$ cat src/rtl/clarvi_regfile_sequencer_pkg.sv
// rtl/clarvi_regfile_sequencer_pkg.sv - shared op and state types for the 64-bit register access sequencer
package clarvi_regfile_sequencer_pkg;

  typedef enum logic [1:0] {
    OP_READ       = 2'b00,
    OP_WRITE      = 2'b01,
    OP_READ_WRITE = 2'b10,
    OP_NOP        = 2'b11
  } regseq_op_t;

  typedef enum logic [2:0] {
    S_IDLE  = 3'd0,
    S_RD_LO = 3'd1,
    S_RD_HI = 3'd2,
    S_WR_LO = 3'd3,
    S_WR_HI = 3'd4,
    S_RESP  = 3'd5
  } regseq_state_t;

endpackage

$ cat src/rtl/clarvi_regfile_sequencer_if.sv
// rtl/clarvi_regfile_sequencer_if.sv - request/response handshake between wide-op issue logic and the sequencer
interface clarvi_regfile_sequencer_if
  import clarvi_regfile_sequencer_pkg::*;
#(
  parameter int HALF_W = 32,
  parameter int ADDR_W = 5
);

  logic                  req_valid;
  logic                  req_ready;
  regseq_op_t            req_op;
  logic [ADDR_W-1:0]     req_rs1;
  logic [ADDR_W-1:0]     req_rs2;
  logic [ADDR_W-1:0]     req_rd;
  logic [2*HALF_W-1:0]   req_wdata;
  logic                  req_rs2_low;
  logic                  resp_valid;
  logic                  resp_ready;
  logic [2*HALF_W-1:0]   resp_rdata1;
  logic [2*HALF_W-1:0]   resp_rdata2;
  logic                  busy;

  modport master (
    output req_valid, req_op, req_rs1, req_rs2, req_rd, req_wdata, req_rs2_low, resp_ready,
    input  req_ready, resp_valid, resp_rdata1, resp_rdata2, busy
  );

  modport slave (
    input  req_valid, req_op, req_rs1, req_rs2, req_rd, req_wdata, req_rs2_low, resp_ready,
    output req_ready, resp_valid, resp_rdata1, resp_rdata2, busy
  );

endinterface

$ cat src/rtl/clarvi_regfile_sequencer.sv
// rtl/clarvi_regfile_sequencer.sv - splits 64-bit register reads/writes into two half accesses on a 2x32 register file
module clarvi_regfile_sequencer
  import clarvi_regfile_sequencer_pkg::*;
#(
  parameter int HALF_W       = 32,
  parameter int ADDR_W       = 5,
  parameter bit SKIP_ZERO_WR = 1'b1
) (
  input  logic                 clock,
  input  logic                 reset_n,
  clarvi_regfile_sequencer_if.slave bus,
  output logic                 rf_fetch_part,
  output logic                 rf_rs2_part_override,
  output logic [ADDR_W-1:0]    rf_fetch_register_1,
  output logic [ADDR_W-1:0]    rf_fetch_register_2,
  output logic                 rf_write_part,
  output logic [ADDR_W-1:0]    rf_write_register,
  output logic [HALF_W-1:0]    rf_data_in,
  output logic                 rf_write_enable,
  input  logic [HALF_W-1:0]    rf_data_out_1,
  input  logic [HALF_W-1:0]    rf_data_out_2
);

  regseq_state_t       state;
  regseq_op_t          op_q;
  logic [ADDR_W-1:0]   rs1_q;
  logic [ADDR_W-1:0]   rs2_q;
  logic [ADDR_W-1:0]   rd_q;
  logic [2*HALF_W-1:0] wdata_q;
  logic                rs2_low_q;
  logic [2*HALF_W-1:0] rdata1_q;
  logic [2*HALF_W-1:0] rdata2_q;

  always_ff @(posedge clock or negedge reset_n) begin
    if (!reset_n) begin
      state     <= S_IDLE;
      op_q      <= OP_NOP;
      rs1_q     <= '0;
      rs2_q     <= '0;
      rd_q      <= '0;
      wdata_q   <= '0;
      rs2_low_q <= 1'b0;
      rdata1_q  <= '0;
      rdata2_q  <= '0;
    end else begin
      case (state)
        S_IDLE: begin
          if (bus.req_valid) begin
            op_q      <= bus.req_op;
            rs1_q     <= bus.req_rs1;
            rs2_q     <= bus.req_rs2;
            rd_q      <= bus.req_rd;
            wdata_q   <= bus.req_wdata;
            rs2_low_q <= bus.req_rs2_low;
            // Writes and NOPs report zero rather than stale data from an earlier read.
            rdata1_q  <= '0;
            rdata2_q  <= '0;
            case (bus.req_op)
              OP_READ, OP_READ_WRITE: state <= S_RD_LO;
              OP_WRITE:               state <= S_WR_LO;
              default:                state <= S_RESP;
            endcase
          end
        end
        S_RD_LO: begin
          rdata1_q[HALF_W-1:0] <= rf_data_out_1;
          rdata2_q[HALF_W-1:0] <= rf_data_out_2;
          state                <= S_RD_HI;
        end
        S_RD_HI: begin
          rdata1_q[2*HALF_W-1:HALF_W] <= rf_data_out_1;
          rdata2_q[2*HALF_W-1:HALF_W] <= rs2_low_q ? '0 : rf_data_out_2;
          state <= (op_q == OP_READ_WRITE) ? S_WR_LO : S_RESP;
        end
        S_WR_LO: state <= S_WR_HI;
        S_WR_HI: state <= S_RESP;
        S_RESP:  if (bus.resp_ready) state <= S_IDLE;
        default: state <= S_IDLE;
      endcase
    end
  end

  logic rd_phase;
  logic wr_phase;
  assign rd_phase = (state == S_RD_LO) || (state == S_RD_HI);
  assign wr_phase = (state == S_WR_LO) || (state == S_WR_HI);

  assign bus.req_ready   = (state == S_IDLE);
  assign bus.resp_valid  = (state == S_RESP);
  assign bus.busy        = (state != S_IDLE);
  assign bus.resp_rdata1 = rdata1_q;
  assign bus.resp_rdata2 = rdata2_q;

  // Register file controls come only from state and latched fields so they are quiet in IDLE.
  assign rf_fetch_part        = (state == S_RD_HI);
  assign rf_rs2_part_override = rd_phase && rs2_low_q;
  assign rf_fetch_register_1  = rd_phase ? rs1_q : '0;
  assign rf_fetch_register_2  = rd_phase ? rs2_q : '0;
  assign rf_write_part        = (state == S_WR_HI);
  assign rf_write_register    = wr_phase ? rd_q : '0;
  assign rf_data_in           = (state == S_WR_LO) ? wdata_q[HALF_W-1:0] :
                                (state == S_WR_HI) ? wdata_q[2*HALF_W-1:HALF_W] : '0;
  assign rf_write_enable      = wr_phase && !(SKIP_ZERO_WR && (rd_q == '0));

endmodule
$ cat src/flat_wrapper.sv
// flat-port wrapper written by rule: the top's interface ports become plain ports
module clarvi_regfile_sequencer_flat import clarvi_regfile_sequencer_pkg::*;
#(
  parameter int HALF_W       = 32,
  parameter int ADDR_W       = 5,
  parameter bit SKIP_ZERO_WR = 1'b1
)
  (clock, reset_n, rf_fetch_part, rf_rs2_part_override, rf_fetch_register_1, rf_fetch_register_2, rf_write_part, rf_write_register, rf_data_in, rf_write_enable, rf_data_out_1, rf_data_out_2, bus_req_valid, bus_req_op, bus_req_rs1, bus_req_rs2, bus_req_rd, bus_req_wdata, bus_req_rs2_low, bus_resp_ready, bus_req_ready, bus_resp_valid, bus_resp_rdata1, bus_resp_rdata2, bus_busy);
  clarvi_regfile_sequencer_if #(.HALF_W(HALF_W), .ADDR_W(ADDR_W)) bus_i ();
  input  logic clock;
  input  logic reset_n;
  output logic rf_fetch_part;
  output logic rf_rs2_part_override;
  output logic [ADDR_W-1:0] rf_fetch_register_1;
  output logic [ADDR_W-1:0] rf_fetch_register_2;
  output logic rf_write_part;
  output logic [ADDR_W-1:0] rf_write_register;
  output logic [HALF_W-1:0] rf_data_in;
  output logic rf_write_enable;
  input  logic [HALF_W-1:0] rf_data_out_1;
  input  logic [HALF_W-1:0] rf_data_out_2;
  input wire logic [$bits(bus_i.req_valid)-1:0] bus_req_valid;
  input wire logic [$bits(bus_i.req_op)-1:0] bus_req_op;
  input wire logic [$bits(bus_i.req_rs1)-1:0] bus_req_rs1;
  input wire logic [$bits(bus_i.req_rs2)-1:0] bus_req_rs2;
  input wire logic [$bits(bus_i.req_rd)-1:0] bus_req_rd;
  input wire logic [$bits(bus_i.req_wdata)-1:0] bus_req_wdata;
  input wire logic [$bits(bus_i.req_rs2_low)-1:0] bus_req_rs2_low;
  input wire logic [$bits(bus_i.resp_ready)-1:0] bus_resp_ready;
  output wire logic [$bits(bus_i.req_ready)-1:0] bus_req_ready;
  output wire logic [$bits(bus_i.resp_valid)-1:0] bus_resp_valid;
  output wire logic [$bits(bus_i.resp_rdata1)-1:0] bus_resp_rdata1;
  output wire logic [$bits(bus_i.resp_rdata2)-1:0] bus_resp_rdata2;
  output wire logic [$bits(bus_i.busy)-1:0] bus_busy;
  assign bus_i.req_valid = bus_req_valid;
  assign bus_i.req_op = bus_req_op;
  assign bus_i.req_rs1 = bus_req_rs1;
  assign bus_i.req_rs2 = bus_req_rs2;
  assign bus_i.req_rd = bus_req_rd;
  assign bus_i.req_wdata = bus_req_wdata;
  assign bus_i.req_rs2_low = bus_req_rs2_low;
  assign bus_i.resp_ready = bus_resp_ready;
  assign bus_req_ready = bus_i.req_ready;
  assign bus_resp_valid = bus_i.resp_valid;
  assign bus_resp_rdata1 = bus_i.resp_rdata1;
  assign bus_resp_rdata2 = bus_i.resp_rdata2;
  assign bus_busy = bus_i.busy;
  clarvi_regfile_sequencer #(.HALF_W(HALF_W), .ADDR_W(ADDR_W), .SKIP_ZERO_WR(SKIP_ZERO_WR)) u_core (.clock(clock), .reset_n(reset_n), .bus(bus_i), .rf_fetch_part(rf_fetch_part), .rf_rs2_part_override(rf_rs2_part_override), .rf_fetch_register_1(rf_fetch_register_1), .rf_fetch_register_2(rf_fetch_register_2), .rf_write_part(rf_write_part), .rf_write_register(rf_write_register), .rf_data_in(rf_data_in), .rf_write_enable(rf_write_enable), .rf_data_out_1(rf_data_out_1), .rf_data_out_2(rf_data_out_2));
endmodule
$ cat config.mk
export PLATFORM = ihp-sg13g2
export DESIGN_NAME = clarvi_regfile_sequencer_flat
export DESIGN_NICKNAME = d
export VERILOG_FILES = /design/src/rtl/clarvi_regfile_sequencer_pkg.sv /design/src/rtl/clarvi_regfile_sequencer_if.sv /design/src/rtl/clarvi_regfile_sequencer.sv /design/src/flat_wrapper.sv
export SDC_FILE = /design/constraint.sdc
export NUM_CORES = 1
export LEC_CHECK = 0
export BUFFER_PORTS_ARGS = -buffer_cell sg13g2_buf_2
export CORE_MARGIN = 20
export CORE_UTILIZATION = 52
export CTS_CLUSTER_DIAMETER = 80
export CTS_CLUSTER_SIZE = 8
export DETAILED_ROUTE_END_ITERATION = 8
export MAX_ROUTING_LAYER = Metal4
export PLACE_DENSITY = 0.89
export REMOVE_ABC_BUFFERS = 1
export SYNTH_ARGS = -nofsm -noshare
export SYNTH_HDL_FRONTEND = slang
export SYNTH_SLANG_ARGS = --single-unit
$ cat constraint.sdc
create_clock -name clock -period 1.2 [get_ports clock]
set_input_delay 0.24 -clock clock [delete_from_list [all_inputs] [get_ports clock]]
set_output_delay 0.24 -clock clock [all_outputs]
set_load 0.03 [all_outputs]
# Yosys cells after proc, flatten, opt, wreduce, memory -nomap -nowiden

Cells that the tools add are included.

Equality and inequality tests: 10
Reductions and logical operators: 16
Mux-type cells: 16

Operators by type and width:

| kind                 | number |
|---|---|
| $pmux W32 S2         | 4 |
| $mux W32             | 3 |
| $mux W64             | 1 |
| $pmux W3 S6          | 1 |
| $mux W5              | 3 |
| $mux W3              | 3 |
| $reduce_and A2 Y1    | 4 |
| $eq A3 B2 Y1 const B | 2 |
| $eq A3 B3 Y1 const B | 2 |
| $pmux W3 S2          | 1 |
| $logic_not A5 Y1     | 1 |
| $eq A2 B2 Y1 const B | 2 |
| $ne A2 B2 Y1 const B | 2 |
| $reduce_bool A2 Y1   | 2 |
| $eq A3 B1 Y1 const B | 1 |
| $logic_not A3 Y1     | 1 |
| $reduce_bool A3 Y1   | 1 |
| $eq A2 B1 Y1 const B | 1 |
| $logic_and A1 B1 Y1  | 2 |
| $logic_not A2 Y1     | 1 |
| $logic_or A1 B1 Y1   | 2 |
| $reduce_or A2 Y1     | 1 |
| $logic_not A1 Y1     | 1 |

Flip-flop bits (word level): 213
Logic and storage cells: 53
Input bits: 150
Output and inout port bits: 182

# Depth between registers and ports, before layout

Gate-level depths: netlist of the first run.

Depth in word-level cells: 5
Gate-level depth with buffers: 7
Gate-level depth less buffers: 3

# Worst setup path before layout of the first run

No wires, ideal clock.

Path kind: reg-to-output
Start: register u_core.state[2]
End: output rf_data_in[10]
Stages on the path, launching flop included: 6
Data arrival time: 0.868 ns
Setup slack: 0.092 ns
Data required time: 0.960 ns
Path buffers: 3
Path through: dfrbpq_1 > buf_2 > nand3b_1 > buf_2 > buf_1 > o21ai_1

Cells in the longest elaborated chain, start to end: 3
Elaborated cells on any way between the ends: 4
Those cells by class: eq/ne (2); mux (2)

Ends and longest elaborated chain:

| what                     | RTL line                        | source |
|---|---|---|
| start: declaration       | clarvi_regfile_sequencer.sv:24  | `regseq_state_t state;` |
| start signal: assignment | clarvi_regfile_sequencer.sv:73  | `state <= (op_q == OP_READ_WRITE) ? S_WR_LO : S_RESP;` |
| $eq A3 B3 Y1             | clarvi_regfile_sequencer.sv:102 | `(state == S_WR_HI) ? wdata_q[2*HALF_W-1:HALF_W] : '0;` |
| $mux W32                 | clarvi_regfile_sequencer.sv:102 |  |
| $mux W32 (*)             | clarvi_regfile_sequencer.sv:101 | `assign rf_data_in = (state == S_WR_LO) ? wdata_q[HALF_W-1:0] :` |
| end: declaration         | flat_wrapper.sv:18              | `output logic [HALF_W-1:0] rf_data_in;` |

Mark *: on every way between the ends. The rest lies on a longest branch, timed or not.

# Worst setup path after layout of the first run

Start: register u_core.state[1]
End: output rf_data_in[16]

The elaborated chain is that of the path after synthesis.

==> reports/results.ini, run 1 <==
[logic_synthesis]
synth_area_leaders=dfrbpq_1, mux2_1, a21o_1
yosysUniqueCellTypes=27
synth_warnings=1
syn_area_um2=18100
synth_cells=870
ys.flop_type=dfrbpq_1
synth_top_area_cell=dfrbpq_1
ys_seq_area_frac=0.575
synth-seq-cells=213
synth_top_area_frac=0.575
syn_area_per_cell_um2=20.9

[die]
die_x_um=227
io_pins=332
core_um2=33800
tap_cells=0
die_h_um=227
initial_utilization=0.537
fp-row-count=48
dieArea_um2=51400

[critical_path]
rr_startpoint=u_core.state[0]
critPathArrivalTime_ps=1220
rr_worst_depth=8
crit_family=buffers and inverters
cpMostUsedCell=buf_2
cp-startpoint=u_core.state[1]
regToRegSetupSlack_ps=-90
cp_max_fo=6
crit_cells=6
cp-endpoint=rf_data_in[16]
worst_path_largest_cell_delay_ps=200
path_class=reg2out
cp_slowest_cell=dfrbpq_2
worst-path-buf-inv=4
required_ps=960
r2r-end=u_core.wdata_q[61]
cp-end-kind=output pin
worstPathCellList=nand3b_1 > buf_4 > buf_8 > buf_2 > o21ai_1 > buf_2
crit_path_start_kind=register

[clock_network]
worstSkewPairLatency_ps=300
root_buffer=buf_8
cts_tree=done
cts_inserted_buffers=32
ctsHoldBuffers=0
clock_path_buffers=3
clkSlewWorstSetupHoldPaths_ps=30
cts.sinks=213
cts_max_level=2

[power]
p_leak_nw=847
max-vdd-ir-drop_uv=31100
power_density_nw_per_um2=1470

[sta]
rsz0062_at_grt=yes
hold_viol=0
tightest_slew_ps=240
fin_crit_sh=1.22
setup_viol=148
max-slew-margin-rel=0.904
setup_tns_ps=-15450
fin_skew_ps=3.50
drv_fanout=0
whs_ps=100
period_minus_slack_ps=1460
fmax_mhz=684
finalMaxSlewViolations=0
finalWorstSetupSlack_ps=-261

[status]
status=finished, violations left
violations=negative setup slack

[placement]
place.gp.congestion=0.785
port_buffers=331
hpwl_um=35600
post-place-ws_ps=-55.5

[layout]
n_fill_cell=1218
final_cell_mix=buf_2, dfrbpq_1, mux2_1
final_common_cell=buf_2
seq_area_um2=10400
area_growth_pct=36.2
drive_gt1_frac=0.388
layout.nets=1512
utilization=0.731
multi_input_area_um2=6010
diodes=0

[worst_hold_path]
worstHoldPathType=in2reg

[detailed_routing]
route.detailed.drc=0
routed_wl_um=49600
vias_per_cell=6.28
wl_per_cell_um=36.4
ant_nets=0
drt_iter0_markers=529
drt_first_pass_iters=4
vias=8550

[global_route]
antenna_found_initial=0
grt_overflow_total=0
grt_pass1_wl_um=70000
grt_pass1_vias=8679
grt_max_degree=9
grt_usage=0.166

[flow_run]
cap_violations=0

-- cells in the mapped netlist (all sizes together) (3+ instances only) --
master	n
dfrbpq	213
mux2	144
inv	131
buf	74
a21oi	70
a21o	66
o21ai	34
nand3	33
nor4	33
and3	32
and2	18
nand2b	6
nor2	5
nand3b	3
nor3	3
-- per-stage QoR --
step	cells	power, mW	area, um2
final	1362	36.3	24700
after global routing	1362	37.5	24700
after CTS	1349	35.2	24200
after detailed placement	1292	27.9	21700
after global placement	1292	27.4	21700
after floorplan	796	22.8	17000
-- sequential cells by signal (all words and copies together), names as in the netlist --
signal and flops:
u_core.rs2_q 5, u_core.bus.resp_rdata2 64, u_core.wdata_q 64, u_core.rs1_q 5, u_core.op_q 2, u_core.rd_q 5
u_core.rs2_low_q 1, u_core.bus.resp_rdata1 64, u_core.state 3
-- worst min path at each step --
| stage | cells past startpoint | to | slack (ps) | from |
|---|---|---|---|---|
| detailed placement | 2 | u_core.op_q[0] | 280 | u_core.op_q[0] |
| global placement | 2 | u_core.op_q[0] | 280 | u_core.op_q[0] |
| finish | 2 | u_core.op_q[0] | 100 | bus_req_op[0] |
| floorplan | 2 | u_core.op_q[0] | 260 | u_core.op_q[0] |
| global route | 2 | u_core.op_q[1] | 80 | bus_req_op[1] |
| CTS | 2 | u_core.op_q[0] | 80 | bus_req_op[0] |
-- routing by layer --
layer   up-vias  wire [um]  global-route usage  share of wire
Metal5        -          0                   -              0
Metal3      347      21900               0.188           0.44
Metal4        0       2440             0.00743          0.049
Metal2     4097      25300               0.296           0.51
Metal1     4106          -                   -              -
-- final cells by class --
class,count,share of cell area
clock buffers,34,0.0571
inverters,131,0.0289
repair buffers,532,0.248
multi-input cells,452,0.243
flip-flops and latches,213,0.423
-- logic make-up (layout without fill, tap and decap cells) --
kind of cell	after synthesis	in the layout	share of synthesized area
compound gates	171	171	0.0990
buf+inv	205	697	0.102
flops	213	213	0.575
simple gates	137	137	0.0796
mux	144	144	0.144
-- repair_timing --
item | in CTS | in global routing
endpoints found under the setup margin | 76 | 255
setup buffers | 26 | 15
resized for setup | 121 | 77
hold endpoints to repair | 0 | 0
pin swaps | 19 | 12
-- where the power goes --
part           internal, mW  total [mW]  switching (mW)
Sequential             14.4        15.8            1.38
Combinational          7.14        14.7            7.57
Clock                  3.74        5.75            2.02
No activity file was read; power rests on OpenSTA's default activity.
==> run 2, diff against run 1 <==
BUFFER_PORTS_ARGS = -buffer_cell sg13g2_buf_4   (was -buffer_cell sg13g2_buf_2)
==> reports/results.ini, run 2 (same netlist as run 1, synthesis figures left out) <==
[detailed_routing]
drt-metal2-wl_um=29500  ; was 25300 um
wl_per_cell_um=42.3  ; was 36.4 um
wl_metal4_um=4110  ; was 2440 um
route.detailed.drc=0  ; unchanged
routed_wl_um=58200  ; was 49600 um
drt_first_pass_iters=5  ; was 4
ant_nets=0  ; unchanged
vias_per_cell=6.66  ; was 6.28
wl_metal3_um=24600  ; was 21900 um
vias=9164  ; was 8550
drt_iter0_markers=683  ; was 529

[layout]
layout.nets=1525  ; was 1512
stdcell_count=1375  ; was 1362
drive_gt1_frac=0.371  ; was 0.388
final_common_cell=buf_4  ; was buf_2
area_growth_pct=47.6  ; was 36.2%
n_fill_cell=1040  ; was 1218
diodes=0  ; unchanged
seq_area_um2=10400  ; unchanged
multi_input_area_um2=5930  ; was 6010 um2
final_cell_mix=buf_4, dfrbpq_1, mux2_1  ; was buf_2, dfrbpq_1, mux2_1

[clock_network]
cts_max_level=2  ; unchanged
cts_tree=done  ; unchanged
worstSkewPairLatency_ps=300  ; about the same
clkSlewWorstSetupHoldPaths_ps=30  ; about the same
cts_inserted_buffers=32  ; unchanged
cts.sinks=213  ; unchanged
clock_path_buffers=3  ; unchanged
root_buffer=buf_8  ; unchanged

[power]
max-vdd-ir-drop_uv=23200  ; was 31100 uV
p_clk_frac=0.152  ; was 0.159
combPwrFrac=0.437  ; was 0.406
internal_power_mw=26.9  ; was 25.3 mW
switchingPower_mw=11.9  ; was 11.0 mW
p_leak_nw=783  ; was 847 nW
power_density_nw_per_um2=1450  ; was 1470 nW/um2
swShare=0.307  ; was 0.302
fin_total_pwr_mw=38.8  ; was 36.3 mW
pwr-share-seq=0.412  ; was 0.436

[sta]
max-slew-margin-rel=0.902  ; was 0.904
fin_crit_sh=1.33  ; was 1.22
period_minus_slack_ps=1600  ; was 1460 ps
setup_viol=202  ; was 148
finalMaxSlewViolations=0  ; unchanged
fin_skew_ps=7.36  ; was 3.50 ps
rsz0062_at_grt=yes  ; unchanged
tightest_slew_ps=247  ; was 240 ps
hold_viol=0  ; unchanged
fmax_mhz=627  ; was 684 MHz
finalWorstSetupSlack_ps=-396  ; was -261 ps
drv_fanout=0  ; unchanged

[placement]
placed_cells=1292  ; unchanged
port_buffers=331  ; unchanged
hpwl_um=37800  ; was 35600 um
place.gp.congestion=0.787  ; was 0.785
post-place-ws_ps=-42.2  ; was -55.5 ps

[worst_hold_path]
worstHoldPathType=in2reg  ; unchanged
hold_path_depth=2  ; unchanged

[critical_path]
cp_max_fo=8  ; was 6
rr_worst_depth=10  ; was 8
crit_path_start_kind=register  ; unchanged
path_class=reg2out  ; unchanged
cp-end-kind=output pin  ; unchanged
required_ps=960  ; about the same
critPathArrivalTime_ps=1360  ; was 1220 ps

[global_route]
grt_overflow_total=0  ; unchanged
grt_pass1_wl_um=70600  ; was 70000 um
grt_pass1_vias=8779  ; was 8679
grt_usage=0.168  ; was 0.166
grt_max_degree=9  ; unchanged
antenna_found_initial=0  ; unchanged

[die]
die_x_um=227  ; unchanged
dieArea_um2=51400  ; unchanged
initial_utilization=0.537  ; unchanged
tap_cells=0  ; unchanged
die_h_um=227  ; unchanged
fp-row-count=48  ; unchanged
io_pins=332  ; unchanged
core_um2=33800  ; unchanged

[flow_run]
cap_violations=0  ; unchanged

[status]
violations=negative setup slack  ; unchanged
status=finished, violations left  ; unchanged

==> run 2: cell type report <==
class / instances / area share
Inverter: 131 / 0.0272
Multi-Input combinational cell: 452 / 0.222
Sequential cell: 213 / 0.390
Timing Repair Buffer: 545 / 0.309
Clock buffer: 34 / 0.0527
==> run 2: layer usage <==
| metal | share of wire | vias up | global-route usage |
|---|---|---|---|
| Metal5 | 0 | - | - |
| Metal3 | 0.42 | 482 | 0.198 |
| Metal4 | 0.071 | 0 | 0.00624 |
| Metal1 | - | 4144 | - |
| Metal2 | 0.51 | 4538 | 0.290 |
==> run 2: path summary, 6_finish.rpt <==
| kind | start | endpoint | slack (ps) |
|---|---|---|---|
| setup reg to reg | u_core.state[0] | u_core.bus.resp_rdata2[57] | -60 |
| max in group asynchronous | reset_n | u_core.wdata_q[53] | 520 |
| hold reg to reg | u_core.op_q[1] | u_core.op_q[1] | 300 |
| hold / removal | bus_req_op[1] | u_core.op_q[1] | 110 |
| setup / recovery | u_core.state[1] | rf_data_in[26] | -400 |
| min in group asynchronous | reset_n | u_core.wdata_q[57] | 260 |
==> run 2: worst max-delay path, stage by stage, from the launching register on <==
cell,delay [ps]
dfrbpq_2,220
nand3b_1,210
buf_4,160
buf_4,110
o21ai_1,190
buf_4,180
==> run 2: power by group through the flow <==
stage	clock (mW)	combinational, mW	sequential [mW]
6_report	5.90	16.9	16.0
5_1_grt	6.10	17.7	16.2
4_1_cts	5.75	14.6	15.8
3_5_place_dp	0	13.6	15.8
3_3_place_gp	0	13.3	15.7
2_1_floorplan	0	5.44	17.3
==> run 2: per-stage QoR <==
step,utilization,cell area (um2),hold WS (ps),setup TNS (ps)
floorplan,-,17000,259,-438400
global placement,0.697,23500,272,-84.3
detailed placement,0.697,23500,293,-447
CTS,0.755,25500,96.6,-14740
global route,0.793,26800,94.4,-28330
finish,0.793,26800,108,-17690
==> run 2: repair_timing <==
| item | 4_1_cts | 5_1_grt |
|---|---|---|
| hold buffers | 0 | 0 |
| pin swaps | 18 | 12 |
| setup endpoints to repair | 75 | 244 |
| setup buffers | 24 | 32 |
| resized for setup | 63 | 108 |
==> run 3, diff against run 2 <==
==> constraint.sdc (replaced) <==
create_clock -name clock -period 1.2 [get_ports clock]
set_input_delay 0.18 -clock clock [delete_from_list [all_inputs] [get_ports clock]]
set_output_delay 0.18 -clock clock [all_outputs]
set_load 0.03 [all_outputs]
==> reports/results.ini, run 3 (same netlist as run 1, synthesis figures left out) <==
[clock_network]
ctsHoldBuffers=0  ; unchanged
cts_max_level=2  ; unchanged
clkSlewWorstSetupHoldPaths_ps=30  ; about the same
clock_path_buffers=3  ; unchanged
cts_tree=done  ; unchanged
cts_inserted_buffers=32  ; unchanged
root_buffer=buf_8  ; unchanged
worstSkewPairLatency_ps=300  ; about the same
cts.sinks=213  ; unchanged

[flow_run]
cap_violations=0  ; unchanged

[placement]
port_buffers=331  ; unchanged
post-place-ws_ps=-66.7  ; was -42.2 ps
hpwl_um=37400  ; was 37800 um
place.gp.congestion=0.786  ; was 0.787
dpl_cell_area_um2=23300  ; was 23500 um2

[sta]
max-slew-margin-rel=0.872  ; was 0.902
fin_crit_sh=1.19  ; was 1.33
finalWorstSetupSlack_ps=-225  ; was -396 ps
tightest_slew_ps=321  ; was 247 ps
fin_skew_ps=6.39  ; was 7.36 ps
setup_viol=192  ; was 202
hold_viol=0  ; unchanged
drv_fanout=0  ; unchanged
fmax_mhz=702  ; was 627 MHz
finalMaxSlewViolations=0  ; unchanged
period_minus_slack_ps=1420  ; was 1600 ps
rsz0062_at_grt=yes  ; unchanged

[critical_path]
critPathArrivalTime_ps=1240  ; was 1360 ps
regToRegSetupSlack_ps=-160  ; was -60 ps
cp_slowest_cell=dfrbpq_2  ; unchanged
worst-path-buf-inv=3  ; unchanged
crit_family=buffers and inverters  ; unchanged
path_class=reg2out  ; unchanged
cp-end-kind=output pin  ; unchanged
worstPathCellList=nand3b_1 > buf_2 > buf_8 > o21ai_1 > buf_4  ; was nand3b_1 > buf_4 > buf_4 > o21ai_1 > buf_4
worst_path_largest_cell_delay_ps=200  ; was 220 ps
crit_path_start_kind=register  ; unchanged
cp_max_fo=8  ; unchanged
required_ps=1020  ; was 960 ps

[global_route]
grt_pass1_wl_um=75900  ; was 70600 um
grt_pass1_vias=9073  ; was 8779
grt_max_degree=9  ; unchanged
grt_overflow_total=0  ; unchanged
grt_usage=0.181  ; was 0.168
antenna_found_initial=0  ; unchanged

[power]
power_density_nw_per_um2=1460  ; was 1450 nW/um2
p_clk_frac=0.148  ; was 0.152
max-vdd-ir-drop_uv=27900  ; was 23200 uV
combPwrFrac=0.453  ; was 0.437
swShare=0.310  ; was 0.307
p_leak_nw=767  ; was 783 nW
switchingPower_mw=12.4  ; was 11.9 mW
pwr-share-seq=0.399  ; was 0.412
internal_power_mw=27.6  ; was 26.9 mW

[detailed_routing]
vias=9352  ; was 9164
drt_first_pass_iters=4  ; was 5
ant_nets=0  ; unchanged
route.detailed.drc=0  ; unchanged
vias_per_cell=6.84  ; was 6.66
wl_per_cell_um=43.3  ; was 42.3 um
routed_wl_um=59100  ; was 58200 um
drt_iter0_markers=686  ; was 683

[layout]
fin_area_um2=27500  ; was 26800 um2
seq_area_um2=10400  ; unchanged
drive_gt1_frac=0.422  ; was 0.371
final_common_cell=buf_4  ; unchanged
layout.nets=1517  ; was 1525
multi_input_area_um2=6360  ; was 5930 um2
area_growth_pct=51.4  ; was 47.6%
n_fill_cell=944  ; was 1040
final_cell_mix=buf_4, dfrbpq_1, mux2_1  ; unchanged
diodes=0  ; unchanged

[die]
die_h_um=227  ; unchanged
io_pins=332  ; unchanged
initial_utilization=0.537  ; unchanged
core_um2=33800  ; unchanged
fp-row-count=48  ; unchanged
die_x_um=227  ; unchanged
dieArea_um2=51400  ; unchanged
tap_cells=0  ; unchanged

[status]
status=finished, violations left  ; unchanged
violations=negative setup slack  ; unchanged

[worst_hold_path]
worstHoldPathType=in2reg  ; unchanged

==> run 3: cell types whose count changed in the layout (fill, tap and decap cells not counted), sizes merged <==
cell / delta
buf: -8
==> run 3: worst paths after layout <==
path | cells after the start | to | start
worst max register to register | 9 | u_core.wdata_q[35] | u_core.state[1]
max in group asynchronous | 3 | u_core.bus.resp_rdata2[20] | reset_n
worst min-delay path | 2 | u_core.op_q[1] | bus_req_op[1]
min in group asynchronous | 2 | u_core.rs2_q[4] | reset_n
worst max-delay path | 5 | rf_data_in[27] | u_core.state[2]
worst min register to register | 2 | u_core.op_q[0] | u_core.op_q[0]
==> run 3: per-stage QoR <==
step	hold WS (ps)	utilization	setup TNS, ps	total power [mW]	std cells
6_report	35.2	0.813	-21460	40.1	1367
5_1_grt	5.28	0.813	-33120	41.2	1367
4_1_cts	19.5	0.758	-7270	36.4	1341
3_5_place_dp	287	0.691	-446	29.2	1286
3_3_place_gp	270	0.691	0	28.7	1286
2_1_floorplan	252	-	-435160	22.8	796
==> run 3: worst register-to-register path, delay by kind of cell, from the launching register on <==
| kind | cells | stage delay [ps] |
|---|---|---|
| buffers and inverters | 6 | 570 |
| multiplexers | 1 | 170 |
| AND/OR/NAND/NOR | 2 | 310 |
| flip-flops | 1 | 210 |
==> run 3: area by class of cell <==
cell class	count	area share
clock buffers	34	0.0514
inverters	131	0.0265
repair buffers	537	0.310
multi-input cells	452	0.232
flip-flops and latches	213	0.380
==> run 3: timing repair <==
action | in CTS | in global routing
setup buffers | 21 | 28
setup endpoints to repair | 82 | 228
gates resized for setup | 95 | 205
pin swaps | 21 | 9
==> run 3: power by group through the flow <==
stage | Clock, mW | Sequential [mW] | Combinational, mW
finish | 5.92 | 16.0 | 18.1
global route | 6.13 | 16.2 | 18.9
CTS | 5.76 | 15.8 | 14.9
detailed placement | 0 | 15.8 | 13.4
global placement | 0 | 15.7 | 13.0
floorplan | 0 | 17.3 | 5.44
==> run 3: per-layer routing <==
metal / track usage / wire (um)
Metal3: 0.204 / 24800
Metal4: 0.00453 / 3970
Metal5: - / 0
Metal2: 0.329 / 30400
